### src/rtl/multicycle_control.sv
// multicycle_control: control unit for a multicycle RV32 subset datapath
// (lw, sw, R-type, I-type ALU, beq/bne, jal).
// Moore-style state outputs, except for two combinational terms:
// PCWrite/IRWrite follow mem_ready in FETCH, and PCWrite in BRANCH follows zero.
// All outputs are forced to 0 while rst_n is low.
// Optional feature: define MULTICYCLE_CTRL_ILLEGAL_TRAP_EN to build a TRAP state.
// An unknown opcode then parks the controller with illegal=1 until reset.
// Without the macro, an unknown opcode is treated as a NOP and illegal is tied to 0.
module multicycle_control #(
   parameter int ALUCTRL_W = 3,
   parameter int RET_W     = 32
) (
   input  logic                 clk,
   input  logic                 rst_n,
   input  logic [31:0]          instr,
   input  logic                 zero,
   input  logic                 mem_ready,
   output logic                 mem_req,
   output logic                 PCWrite,
   output logic                 AdrSrc,
   output logic                 MemWrite,
   output logic                 IRWrite,
   output logic [1:0]           ResultSrc,
   output logic [1:0]           ALUSrcA,
   output logic [1:0]           ALUSrcB,
   output logic [1:0]           ImmSrc,
   output logic                 RegWrite,
   output logic [ALUCTRL_W-1:0] ALUControl,
   output logic [RET_W-1:0]     retired,
   output logic                 illegal
);

   typedef enum logic [3:0] {
      FETCH    = 4'd0,
      DECODE   = 4'd1,
      MEMADR   = 4'd2,
      MEMREAD  = 4'd3,
      MEMWRITE = 4'd4,
      MEMWB    = 4'd5,
      EXECR    = 4'd6,
      EXECI    = 4'd7,
      ALUWB    = 4'd8,
      BRANCH   = 4'd9,
      JAL      = 4'd10
`ifdef MULTICYCLE_CTRL_ILLEGAL_TRAP_EN
      , TRAP   = 4'd11
`endif
   } state_t;

   localparam logic [6:0] OP_LOAD   = 7'b0000011;
   localparam logic [6:0] OP_STORE  = 7'b0100011;
   localparam logic [6:0] OP_R      = 7'b0110011;
   localparam logic [6:0] OP_I      = 7'b0010011;
   localparam logic [6:0] OP_BRANCH = 7'b1100011;
   localparam logic [6:0] OP_JAL    = 7'b1101111;

   state_t      state;
   state_t      next_state;
   logic [6:0]  opcode;
   logic [2:0]  funct3;
   logic [1:0]  alu_op;
   logic        take_branch;
   logic        retire;
   logic        unused_instr;

   assign opcode       = instr[6:0];
   assign funct3       = instr[14:12];
   assign unused_instr = ^{instr[31], instr[29:15], instr[11:7]};

   // ALU operation decode: ALUOp selects add/sub directly or defers to funct3.
   function automatic logic [2:0] alu_decode(input logic [1:0] op, input logic [2:0] f3,
                                             input logic op5, input logic f7b5);
      logic [2:0] ctl;
      case (op)
         2'b00: ctl = 3'b000;
         2'b01: ctl = 3'b001;
         2'b10: begin
            case (f3)
               3'b000:  ctl = (op5 & f7b5) ? 3'b001 : 3'b000;
               3'b010:  ctl = 3'b101;
               3'b110:  ctl = 3'b011;
               3'b111:  ctl = 3'b010;
               default: ctl = 3'b000;
            endcase
         end
         default: ctl = 3'b000;
      endcase
      return ctl;
   endfunction

   // State register: reset always restarts at FETCH.
   always_ff @(posedge clk or negedge rst_n) begin
      if (!rst_n) begin
         state <= FETCH;
      end else begin
         state <= next_state;
      end
   end

   // Next-state logic; also flags instruction completion for the retire counter.
   always_comb begin
      next_state = state;
      case (state)
         FETCH:    next_state = mem_ready ? DECODE : FETCH;
         DECODE: begin
            case (opcode)
               OP_LOAD, OP_STORE: next_state = MEMADR;
               OP_R:              next_state = EXECR;
               OP_I:              next_state = EXECI;
               OP_BRANCH:         next_state = BRANCH;
               OP_JAL:            next_state = JAL;
`ifdef MULTICYCLE_CTRL_ILLEGAL_TRAP_EN
               default:           next_state = TRAP;
`else
               default:           next_state = FETCH;
`endif
            endcase
         end
         MEMADR:   next_state = opcode[5] ? MEMWRITE : MEMREAD;
         MEMREAD:  next_state = mem_ready ? MEMWB : MEMREAD;
         MEMWRITE: next_state = mem_ready ? FETCH : MEMWRITE;
         MEMWB:    next_state = FETCH;
         EXECR:    next_state = ALUWB;
         EXECI:    next_state = ALUWB;
         ALUWB:    next_state = FETCH;
         BRANCH:   next_state = FETCH;
         JAL:      next_state = ALUWB;
`ifdef MULTICYCLE_CTRL_ILLEGAL_TRAP_EN
         TRAP:     next_state = TRAP;
`endif
         default:  next_state = FETCH;
      endcase
      retire = (next_state == FETCH) && (state inside {MEMWB, MEMWRITE, ALUWB, BRANCH});
   end

   // Retired-instruction counter; wraps naturally at 2^RET_W.
   always_ff @(posedge clk or negedge rst_n) begin
      if (!rst_n) begin
         retired <= '0;
      end else if (retire) begin
         retired <= retired + RET_W'(1);
      end else begin
         retired <= retired;
      end
   end

   assign take_branch = ((funct3 == 3'b000) & zero) | ((funct3 == 3'b001) & ~zero);

   // Output decode per state, held at 0 while reset is asserted.
   always_comb begin
      mem_req   = 1'b0;
      PCWrite   = 1'b0;
      AdrSrc    = 1'b0;
      MemWrite  = 1'b0;
      IRWrite   = 1'b0;
      ResultSrc = 2'b00;
      ALUSrcA   = 2'b00;
      ALUSrcB   = 2'b00;
      ImmSrc    = 2'b00;
      RegWrite  = 1'b0;
      alu_op    = 2'b00;
      illegal   = 1'b0;
      if (rst_n) begin
         case (state)
            FETCH: begin
               mem_req   = 1'b1;
               ALUSrcB   = 2'b10;
               ResultSrc = 2'b10;
               IRWrite   = mem_ready;
               PCWrite   = mem_ready;
            end
            DECODE: begin
               ALUSrcA = 2'b01;
               ALUSrcB = 2'b01;
               ImmSrc  = 2'b10;
            end
            MEMADR: begin
               ALUSrcA = 2'b10;
               ALUSrcB = 2'b01;
               ImmSrc  = opcode[5] ? 2'b01 : 2'b00;
            end
            MEMREAD: begin
               mem_req = 1'b1;
               AdrSrc  = 1'b1;
            end
            MEMWRITE: begin
               mem_req  = 1'b1;
               AdrSrc   = 1'b1;
               MemWrite = 1'b1;
            end
            MEMWB: begin
               ResultSrc = 2'b01;
               RegWrite  = 1'b1;
            end
            EXECR: begin
               ALUSrcA = 2'b10;
               alu_op  = 2'b10;
            end
            EXECI: begin
               ALUSrcA = 2'b10;
               ALUSrcB = 2'b01;
               alu_op  = 2'b10;
            end
            ALUWB: begin
               RegWrite = 1'b1;
            end
            BRANCH: begin
               ALUSrcA = 2'b10;
               alu_op  = 2'b01;
               ImmSrc  = 2'b10;
               PCWrite = take_branch;
            end
            JAL: begin
               ALUSrcA = 2'b01;
               ALUSrcB = 2'b10;
               ImmSrc  = 2'b11;
               PCWrite = 1'b1;
            end
`ifdef MULTICYCLE_CTRL_ILLEGAL_TRAP_EN
            TRAP: begin
               illegal = 1'b1;
            end
`endif
            default: begin
               mem_req = 1'b0;
            end
         endcase
      end else begin
         alu_op = 2'b00;
      end
      ALUControl = ALUCTRL_W'(alu_decode(alu_op, funct3, instr[5], instr[30]));
   end

endmodule

### config.mk
export PLATFORM = ihp-sg13g2
export DESIGN_NAME = multicycle_control
export DESIGN_NICKNAME = d
export VERILOG_FILES = /design/src/rtl/multicycle_control.sv
export SDC_FILE = /design/constraint.sdc
export NUM_CORES = 1
export LEC_CHECK = 0
export ABC_AREA = 1
export ABC_CLOCK_PERIOD_IN_PS = 1770
export BUFFER_PORTS_ARGS = -buffer_cell sg13g2_buf_2
export CAP_MARGIN = 15
export CORE_ASPECT_RATIO = 1.2
export CORE_MARGIN = 20
export CORE_UTILIZATION = 45
export DETAILED_ROUTE_END_ITERATION = 6
export PLACE_DENSITY = 0.89
export SKIP_CTS_REPAIR_TIMING = 1
export SLEW_MARGIN = 20
export SYNTH_ARGS = -nofsm -noshare
export SYNTH_HDL_FRONTEND = slang
export SYNTH_SLANG_ARGS = --single-unit
### constraint.sdc
create_clock -name clk -period 1.77 [get_ports clk]
set_input_delay 0 -clock clk [delete_from_list [all_inputs] [get_ports clk]]
set_output_delay 0 -clock clk [all_outputs]
set_load 0.03 [all_outputs]
Yosys cells after proc, flatten, opt, wreduce, memory -nomap -nowiden --
Cells that the tools add are included.
Storage, ports and cells: register bits 36, output and inout port bits 50, logic and storage cells 78, bits of input ports 36
Cells by class: reductions and logical operators 16, eq/ne operators 22, muxes and demuxes 32, add/sub/neg operators 1, bitwise gates (word level) 5
Operators with widths (number):
- $add A32 B1 Y32 const B | 1
- $pmux W4 S6 | 1
- $pmux W4 S5 | 1
- $eq A4 B3 Y1 const B | 4
- $pmux W2 S2 | 4
- $eq A7 B6 Y1 const B | 2
- $eq A7 B7 Y1 const B | 2
- $mux W1 | 14
- $reduce_or A2 Y1 | 7
- $eq A4 B4 Y1 const B | 3
- $pmux W3 S4 | 1
- $mux W2 | 5
- $mux W3 | 3
- $reduce_or A3 Y1 | 3
- $eq A4 B2 Y1 const B | 2
- $logic_not A4 Y1 | 2
- $eq A7 B2 Y1 const B | 1
- $eq A7 B5 Y1 const B | 1
- $eq A3 B3 Y1 const B | 2
- $pmux W2 S3 | 1
- $pmux W3 S2 | 1
- $eq A4 B1 Y1 const B | 1
- $reduce_bool A4 Y1 | 1
- $reduce_or A4 Y1 | 1
- 10 further kinds | 12

Depth between registers and ports, before layout --
Gate-level depths: netlist of the first run.
depth after elaboration 6, depth in mapped cells 14, mapped depth without buffers 14

Least setup slack after synthesis of the first run --
No wires, ideal clock.
path type flip-flop to flip-flop, from register retired[1], to register retired[28], buffers on the path 0, arrival time 1.675 ns, data required time 1.650 ns, cell stages (with the launch flop) 14, setup time 0.120 ns, setup slack -0.025 ns, period minus slack after synthesis 1.795 ns, path through dfrbpq_1 nand2_2 nor2_2 nand3_1 nor2b_2 nand3_1 nor3_2 nand4_1 nor3_2 nand3_1 nor3_2 nand2_1 nand2_1 nand2_1
Between the ends: cells in the longest elaborated chain, start to end 1
Ends and longest elaborated chain:
- start, declared | RTL line 29 | output logic [RET_W-1:0] retired,
- start signal, assigned | RTL line 141 | retired <= retired + RET_W'(1);
- start signal, assigned | RTL line 143 | retired <= retired;
- $add A32 B1 Y32 | RTL line 141
Every way passes these cells. A chain may end at the register's enable or synchronous reset.

Worst setup path after layout of the first run --
from register retired[1], to register retired[27]
Same word-level chain as after synthesis.

==> results of run 1 <==
## worst max-delay path: stages (launching register included)
cell and delay (ns):
dfrbpq_2 0.20, nand2_2 0.06, nor2_2 0.06, nand3_1 0.12, nor2b_2 0.10, nand3_1 0.11
buf_4 0.11, inv_4 0.02, nand4_1 0.12, nor3_2 0.14, nand3_1 0.14, nor3_2 0.16
nand3_1 0.10, a21oi_1 0.10
## worst max-delay path by stage
| stage | from | to | slack, ns | cells past startpoint |
|---|---|---|---|---|
| CTS | retired[1] | retired[27] | -0.01 | 13 |
| global route | retired[1] | retired[27] | -0.09 | 13 |
| finish | retired[1] | retired[27] | 0.09 | 13 |
| detailed placement | retired[1] | retired[27] | 0.009 | 13 |
| global placement | retired[1] | retired[26] | 0.09 | 12 |
| floorplan | retired[2] | retired[28] | 0.03 | 13 |
## Yosys cell counts
master / count / area (sq um)
a21oi_1: 10 / 90.7
inv_4: 1 / 10.9
nand2_2: 4 / 43.5
nor2b_2: 1 / 12.7
a21o_1: 1 / 12.7
and3_1: 1 / 12.7
nor2_1: 20 / 145
nand4_1: 2 / 21.8
nor2b_1: 8 / 72.6
nand2_1: 30 / 218
nand2b_1: 4 / 36.3
o21ai_1: 3 / 27.2
a221oi_1: 1 / 14.5
nor4_1: 5 / 54.4
nor3_1: 10 / 90.7
xor2_1: 6 / 87.1
inv_1: 30 / 163
nand3_1: 20 / 181
inv_2: 2 / 14.5
or2_1: 1 / 9.07
tielo: 1 / 7.26
xnor2_1: 19 / 276
nor2_2: 6 / 65.3
buf_1: 1 / 7.26
dfrbpq_1: 36 / 1760
nor3_2: 4 / 65.3
## report_power, final
| group | switching, mW | internal, mW | total [mW] |
|---|---|---|---|
| Combinational | 0.160 | 0.135 | 0.295 |
| Clock | 0.188 | 0.212 | 0.400 |
| Sequential | 0.0254 | 1.14 | 1.17 |
## cell type report
class	instances	area, sq um
Fill cell	380	2650
Inverter	33	194
Multi-Input combinational cell	156	1560
Timing Repair Buffer	108	916
Clock inverter	4	21.8
Tie cell	1	7.26
Clock buffer	12	152
Sequential cell	36	1780
## state kept, by name, summed over array words and instances, names as in the netlist
signal	count
retired	32
state	4
## kinds of logic (layout without fill, tap and decap cells)
logic type,Yosys count,in the layout,synth area share (%)
and+or+nand+nor,116,116,29.4
DFF,36,36,50.3
buffers and inverters,34,157,5.59
xor gates and xnor gates,25,25,10.4
AOI/OAI and AO/OA,15,15,4.14
other,1,1,0.207
## layer usage
layer / part of all wire, % / vias to the layer above / GRT usage [%]
Metal5: 0 / - / 0
Metal4: 1.4 / 0 / 0
Metal3: 42 / 24 / 9.10
Metal2: 57 / 717 / 15.5
Metal1: - / 998 / -
==> results by group, run 1 <==
Status
  – Outcome: complete, no violations

Setup path
  – WP data required: between 1.5 and 2 ns
  – Kind of critical path: reg2reg
  – Worst r2r src: retired[1]
  – Setup crit end kind: flip-flop
  – Worst reg2reg path depth: 13
  – Crit path launch type: flip-flop
  – Critical Path AT: 1.77 ns
  – R2R setup slack: 0.09 ns
  – Worst r2r dst: retired[27]
  – Crit Path Max Fanout: 3

Floorplanning
  – Die extent in y: around 140 um
  – Placeable core area: 7270 sq um
  – IO Count: 86
  – Die area: around 16,000 sq um
  – Tapcell count: 0
  – Die W: roughly 120 um
  – Starting Density: 48.2%
  – Rows: 24

Logic synthesis
  – Avg Cell Area, Syn: 15.4 sq um
  – Ys Warns: 1
  – Seq/Total Area, Yosys: 50.3%
  – Synth Net Count: 263
  – Mapped Cells: 227
  – Post-synth cell types: 26
  – Flops & latches, synth: 36
  – Post-Syn Area: 3500 sq um

Final layout
  – Most common cell after layout, fill and taps aside: buf_2
  – Utilization after layout: 63.6%
  – Cell area after layout: 4630 sq um
  – Layout Nets: 381
  – Antenna cells: 0
  – Non-Filler Instances: 350
  – Area grow syn2layout: 32.1%
  – Layout cell share with drive strength beyond 1: 30.6%
  – Most frequent cells in the layout: 65 x buf_2, 44 x buf_1, 33 x inv_1

Timing
  – FMAX: 596 MHz
  – Pins over their fanout limit: 0
  – Period utilisation layout: 94.9%
  – Post-route setup TNS: 0 ns
  – Final setup vio count: 0
  – Max-slew violations: 0
  – Clock Skews: 0.00441 ns
  – Final Hold Fails: 0
  – Min cycle time layout: ~1.7 ns
  – Worst slew pin tran: 0.234 ns
  – RSZ-0062 raised after global routing: true
  – Hold slack: approximately 0.026 ns
  – Final setup margin: 0.0909 ns
  – Worst slew margin: 90.7%

Place
  – Placed cell area: about 4200 sq um
  – Pre-CTS WS: between 0.008 and 0.009 ns
  – GP Congestion: 0.561
  – PortBufs: 63
  – Post-DP HPWL: 5.65 mm
  – Cells after DPL: ~310

Pwr
  – Total power: 1.86 mW
  – Pwr dens: approximately 400 nW/um^2
  – Static leakage power: 193 nW
  – Maximum VDD drop: slightly above 9 mV

Clock tree
  – Clock Tree Buf Depth: 2
  – Clk root buf: buf_4
  – H-tree levels: 3
  – CTS tree: done
  – CTS clk-pin slew, worst paths: ~0.040 ns
  – CTS Buf Count: 9
  – Clock Latency Late Sink: 0.22 ns
  – Sink Count: 36

Routing
  – Via density: 4.97
  – 1st-iter DRT viols: 84
  – Metal4 wire length: 98 um
  – Metal3 wire len: just under 3 mm
  – Per-cell routed wire length: 20.3 um
  – DR vias: roughly 1,700
  – Antenna Nets Post-Route: 0
  – Wl on Metal2: 4.03 mm
  – Final wirelength: between 7 and 8 mm
  – DRC: 0
  – DR pass1 iterations: 4

GRT
  – First-pass GRT wire length: 10.5 mm
  – Vias in the first global route: 1,724
  – GR Overflow Total: 0
  – Total GRT Usage: ~5.9%
  – Initial antenna violation count: 0
  – Largest net degree at the start of global routing: 9

Min path
  – Hold WC Path Type: in2reg
  – Hold Path Sink: state[1]
  – Hold path depth: 4
  – HP Start: instr[6]

Run
  – Max-cap violations: 0
(Power assumes the default switching activity.)
==> run 2: changes to the inputs <==
--- a/config.mk
+++ b/config.mk
@@ -7,7 +7,7 @@
 export LEC_CHECK = 0
 export ABC_AREA = 1
 export ABC_CLOCK_PERIOD_IN_PS = 1770
-export BUFFER_PORTS_ARGS = -buffer_cell sg13g2_buf_2
+export BUFFER_PORTS_ARGS = -buffer_cell sg13g2_buf_4
 export CAP_MARGIN = 15
 export CORE_ASPECT_RATIO = 1.2
 export CORE_MARGIN = 20
==> run 2 against run 1 <==
Combinational power fell by 17%; design area rose by 5.9%; clock-buffer cell count did not move; power fell by 2.4%; critical path type unchanged.
==> results by group, run 2 (synthesized netlist as in run 1, its figures left out) <==
Floorplanning
  – Starting Density: 48.2% (unchanged)
  – Placeable core area: 7270 sq um (unchanged)
  – Die area: 16,500 sq um (unchanged)
  – Rows: 24 (unchanged)
  – Tapcell count: 0 (unchanged)
  – Die extent in y: 137 um (unchanged)
  – Die W: 121 um (unchanged)
  – IO Count: 86 (unchanged)

Routing
  – DR pass1 iterations: 4 (unchanged)
  – Per-cell routed wire length: 21.7 um (+7.3%)
  – Via density: 5.40 (+8.7%)
  – 1st-iter DRT viols: 101 (+20%)
  – Antenna Nets Post-Route: 0 (unchanged)
  – DR vias: 1,847 (+6.2%)
  – DRC: 0 (unchanged)
  – Final wirelength: 7.44 mm (+4.8%)

Pwr
  – Pwr dens: 371 nW/um^2 (-7.9%)
  – Sequential power share: 64.2% (+1.5 points)
  – Maximum VDD drop: 4.05 mV (-55%)
  – Switching power: 353 uW (-5.6%)
  – Combinational power share: 13.5% (-2.3 points)
  – Clock network fraction of total power: 22.3% (+0.8 points)
  – Static leakage power: 183 nW (-5.0%)
  – Sw Share: 19.4% (-0.65 points)
  – P_int: 1.46 mW (-1.6%)

Setup path
  – WP data required: 1.87 ns (about the same)
  – CP delay by family, top: simple AND/OR/NAND/NOR gates
  – Setup crit end kind: flip-flop
  – Crit-path cells: nand2_2, nor2_2, nand3_1, nor2b_2, nand3_1, buf_1, inv_1, nand4_1, nor3_2, nand3_1, nor3_2, buf_1, nor2_1, nor2_1
  – Crit Path Max Fanout: 4 (+1)
  – Crit path launch type: flip-flop
  – CP peak stage delay: 0.21 ns (about the same)
  – CP most frequent cell: nand3_1
  – Slowest-stage cell, CP: dfrbpq_2
  – Worst path bufs/invs: 3 (+1)
  – Kind of critical path: reg2reg
  – Critical Path AT: 1.86 ns (+0.09 ns)

Timing
  – Pins over their fanout limit: 0 (unchanged)
  – Max-slew violations: 0 (unchanged)
  – Post-route setup TNS: 0 ns (unchanged)
  – Hold slack: 0.0350 ns (+0.00935 ns)
  – Final Hold Fails: 0 (unchanged)
  – Period utilisation layout: 99.7% (+4.8 points)
  – Worst slew margin: 91.1% (+0.44 points)
  – Clock Skews: 0.00578 ns (+0.00137 ns)
  – Worst slew pin tran: 0.223 ns (-0.0111 ns)
  – Min cycle time layout: 1.76 ns (+0.0858 ns)
  – Final setup vio count: 0 (unchanged)
  – FMAX: 567 MHz (-4.9%)
  – RSZ-0062 raised after global routing: true

Place
  – GP Congestion: 0.557 (-0.62%)
  – Placed cell area: 4550 sq um (+8.4%)
  – PortBufs: 63 (unchanged)
  – Post-DP HPWL: 5.82 mm (+3.1%)
  – Cells after DPL: 306 (+0.33%)

Final layout
  – Most common cell after layout, fill and taps aside: buf_4
  – Utilization after layout: 67.4% (+3.8 points)
  – Layout Nets: 373 (-2.1%)
  – Antenna cells: 0 (unchanged)
  – Most frequent cells in the layout: 73 x buf_4, 36 x buf_1, 33 x inv_1
  – Cell area after layout: 4900 sq um (+5.9%)
  – Biggest regs: retired: 32 flops, state: 4 flops
  – Largest register FFs: 32 (unchanged)
  – Non-Filler Instances: 342 (-2.3%)
  – Largest reg by FF count: retired
  – Area grow syn2layout: 39.9%
  – Layout cell share with drive strength beyond 1: 31.3% (+0.72 points)

Clock tree
  – Sink Count: 36 (unchanged)
  – CTS Buf Count: 9 (unchanged)
  – CTS clk-pin slew, worst paths: 0.04 ns (about the same)
  – Clk root buf: buf_4
  – Clock Tree Buf Depth: 2 (unchanged)
  – H-tree levels: 3 (unchanged)
  – CTS tree: done
  – Clock Latency Late Sink: 0.22 ns (about the same)

GRT
  – Initial antenna violation count: 0 (unchanged)
  – Busiest layer in global routing: Metal2
  – Total GRT Usage: 6.13% (+0.20 points)
  – GR Overflow Total: 0 (unchanged)
  – Metal4 Usage GRT: 0% (unchanged)
  – First-pass GRT wire length: 11.0 mm (+4.4%)
  – Largest net degree at the start of global routing: 9 (unchanged)
  – Metal2 usage: 16.1% (+0.68 points)
  – Vias in the first global route: 1,775 (+3.0%)
  – Metal3 Use GR: 9.30% (+0.20 points)

Min path
  – Hold WC Path Type: in2reg

Run
  – Max-cap violations: 0 (unchanged)

Status
  – Outcome: complete, no violations
==> run 2: cell count changes in the layout (fill, tap and decap cells not counted), sizes merged <==
cell,previous run,this run
buf,120,112
==> run 2: worst paths after layout <==
| kind | depth (start not counted) | endpoint | startpoint | slack [ns] |
|---|---|---|---|---|
| min in group asynchronous | 2 | state[2] | rst_n | 0.17 |
| min reg2reg | 1 | retired[31] | retired[31] | 0.29 |
| max in group asynchronous | 5 | retired[11] | rst_n | 1.01 |
| max reg2reg | 14 | retired[25] | retired[3] | 0.005 |
| min | 4 | state[1] | instr[6] | 0.04 |
| max | 14 | retired[25] | retired[3] | 0.005 |
==> run 2: power by group through the flow <==
stage	Combinational, mW	Sequential [mW]	Clock, mW
floorplan	0.0790	1.21	0
global placement	0.231	1.18	0
detailed placement	0.235	1.18	0
CTS	0.237	1.17	0.411
global route	0.266	1.17	0.451
finish	0.246	1.17	0.405
==> run 2: routing by layer <==
layer	up-vias	share of wire, %	wire (um)
Metal1	979	-	-
Metal2	826	56	4190
Metal3	42	42	3110
Metal4	0	1.8	133
Metal5	-	0	0
==> run 2: worst min-delay path, cell delays in order <==
cell and delay, ns:
buf_4 0.07, nor3_1 0.05, nand2_1 0.04, nand3_1 0.06
==> run 2: cell type report <==
type	instances	area (sq um)
Fill cell	360	2370
Sequential cell	36	1780
Multi-Input combinational cell	156	1550
Timing Repair Buffer	100	1200
Inverter	33	191
Clock buffer	12	152
Clock inverter	4	21.8
Tie cell	1	7.26
==> run 2: metrics by stage <==
| step | total power [mW] | setup WS [ns] |
|---|---|---|
| floorplan | 1.29 | 0.0287 |
| global placement | 1.41 | 0.0664 |
| detailed placement | 1.42 | 0.0337 |
| CTS | 1.82 | -0.00582 |
| global route | 1.89 | -0.161 |
| finish | 1.82 | 0.00519 |
==> run 3: changes to the inputs <==
--- a/config.mk
+++ b/config.mk
@@ -11,9 +11,10 @@
 export CAP_MARGIN = 15
 export CORE_ASPECT_RATIO = 1.2
 export CORE_MARGIN = 20
-export CORE_UTILIZATION = 45
+export CORE_UTILIZATION = 46
+export CTS_BUF_LIST = sg13g2_buf_8
 export DETAILED_ROUTE_END_ITERATION = 6
-export PLACE_DENSITY = 0.89
+export PLACE_DENSITY_LB_ADDON = 0.15
 export SKIP_CTS_REPAIR_TIMING = 1
 export SLEW_MARGIN = 20
 export SYNTH_ARGS = -nofsm -noshare
==> run 3 against run 2 <==
Utilization up 1.1 points; combinational power down 4%; clock-buffer cell count shrank 3; largest cell class unchanged; largest power group unchanged; highest routed layer unchanged.
==> results by group, run 3 (synthesized netlist as in run 1, its figures left out) <==
Routing
  – Metal4 wire length: 34 um (-74%)
  – Final wirelength: 7.11 mm (-4.4%)
  – Via density: 5.12 (-5.2%)
  – DR vias: 1,716 (-7.1%)
  – DRC: 0 (unchanged)
  – Metal3 wire len: 2.81 mm (-9.8%)
  – Per-cell routed wire length: 21.2 um (-2.4%)
  – DR pass1 iterations: 4 (unchanged)
  – 1st-iter DRT viols: 62 (-39%)
  – Wl on Metal2: 4.27 mm (+1.9%)
  – Antenna Nets Post-Route: 0 (unchanged)

Clock tree
  – CTS clk-pin slew, worst paths: 0.03 ns (about the same)
  – Clock Latency Late Sink: 0.17 ns (-0.05 ns)
  – Clock Tree Buf Depth: 2 (unchanged)
  – CTS tree: done
  – Clk root buf: buf_8
  – H-tree levels: 3 (unchanged)
  – Sink Count: 36 (unchanged)
  – CTS Buf Count: 9 (unchanged)

Final layout
  – Layout cell share with drive strength beyond 1: 31.6% (+0.36 points)
  – Most frequent cells in the layout: 63 x buf_4, 36 x inv_1, 29 x buf_1
  – Layout Nets: 366 (-1.9%)
  – Antenna cells: 0 (unchanged)
  – Most common cell after layout, fill and taps aside: buf_4
  – Biggest regs: retired: 32 flops, state: 4 flops
  – Largest reg by FF count: retired
  – Area grow syn2layout: 40.5%
  – Utilization after layout: 68.5% (+1.1 points)
  – Largest register FFs: 32 (unchanged)

Status
  – Outcome: complete, no violations

Setup path
  – Setup crit end kind: flip-flop
  – Worst r2r src: state[1]
  – Critical Path AT: 1.77 ns (-0.09 ns)
  – Crit Path Max Fanout: 4 (unchanged)
  – Kind of critical path: reg2reg
  – R2R setup slack: 0.04 ns (+0.04 ns)
  – CP startpoint: state[1]
  – WP data required: 1.81 ns (-0.06 ns)
  – Crit path launch type: flip-flop

Timing
  – Clock Skews: 0.00457 ns (-0.00121 ns)
  – Worst slew pin tran: 0.222 ns (-0.000563 ns)
  – Final setup vio count: 0 (unchanged)
  – Post-route setup TNS: 0 ns (unchanged)
  – Max-slew violations: 0 (unchanged)
  – FMAX: 578 MHz (+2.1%)
  – Period utilisation layout: 97.7% (-2.0 points)
  – Final Hold Fails: 0 (unchanged)
  – RSZ-0062 raised after global routing: true
  – Worst slew margin: 91.1% (about the same)
  – Min cycle time layout: 1.73 ns (-0.0357 ns)
  – Pins over their fanout limit: 0 (unchanged)

Place
  – PortBufs: 63 (unchanged)
  – Post-DP HPWL: 5.71 mm (-1.9%)
  – GP Congestion: 0.519 (-6.9%)

GRT
  – Initial antenna violation count: 0 (unchanged)
  – Total GRT Usage: 6.11% (-0.022 points)
  – First-pass GRT wire length: 10.8 mm (-1.6%)
  – GR Overflow Total: 0 (unchanged)
  – Vias in the first global route: 1,712 (-3.5%)
  – Largest net degree at the start of global routing: 9 (unchanged)

Run
  – Max-cap violations: 0 (unchanged)

Pwr
  – Pwr dens: 411 nW/um^2 (+11%)
  – Maximum VDD drop: 4.20 mV (+3.7%)
  – Static leakage power: 173 nW (-5.6%)

Floorplanning
  – Tapcell count: 0 (unchanged)
  – Starting Density: 48.8% (+0.58 points)
  – Die extent in y: 136 um (-0.78%)
  – Die W: 120 um (-0.73%)
  – IO Count: 86 (unchanged)
  – Die area: 16,200 sq um (-1.5%)
  – Rows: 24 (unchanged)
  – Placeable core area: 7190 sq um (-1.2%)

Min path
  – Hold WC Path Type: in2async
## run 3: metal layers
layer	vias to the layer above	share of wire, %	track usage, %
Metal1	968	-	-
Metal2	740	60	17.0
Metal3	8	40	8.59
Metal4	0	0.48	0
Metal5	-	0	0
## run 3: cell type report
class / instances / area [sq um]
inverters: 33 / 191
clock inverters: 7 / 38.1
tie cells: 1 / 7.26
repair buffers: 93 / 1130
clock buffers: 9 / 212
fillers: 371 / 2260
multi-input cells: 156 / 1560
flip-flops and latches: 36 / 1780
## run 3: final timing paths
path	cells past startpoint	to
max reg2reg	15	retired[27]
min	1	retired[28]
max	15	retired[27]
min in group clk	4	state[0]
max in group asynchronous	3	retired[0]
min reg2reg	1	retired[31]
## run 3: metrics by stage
stage	hold slack, ns	worst slack [ns]	cell area [sq um]	total power, mW	std cells
2_1_floorplan	0.0815	0.0287	3510	1.29	227
3_3_place_gp	0.207	0.0540	4530	1.41	304
3_5_place_dp	0.206	0.0130	4530	1.41	304
4_1_cts	0.0327	-0.00959	4780	2.02	320
5_1_grt	0.0312	-0.119	4920	2.09	335
6_report	0.0388	0.0408	4920	2.02	335
## run 3: power by group
group | switching [mW] | internal (mW) | total (mW)
combinational | 0.130 | 0.107 | 0.237
clock | 0.224 | 0.385 | 0.609
sequential | 0.0308 | 1.15 | 1.18
## run 3: critical path, stage by stage, from the launching register on
cell      delay (ns)
dfrbpq_2        0.20
inv_4           0.04
nor2_2          0.03
nand3_1         0.07
nand2_2         0.05
nor2_2          0.07
nand3_1         0.14
buf_1           0.10
nor2b_1         0.05
nand4_1         0.15
nor3_2          0.13
nand3_1         0.18
nor3_2          0.15
nand2_1         0.12
nor2_1          0.08
a21oi_1         0.04
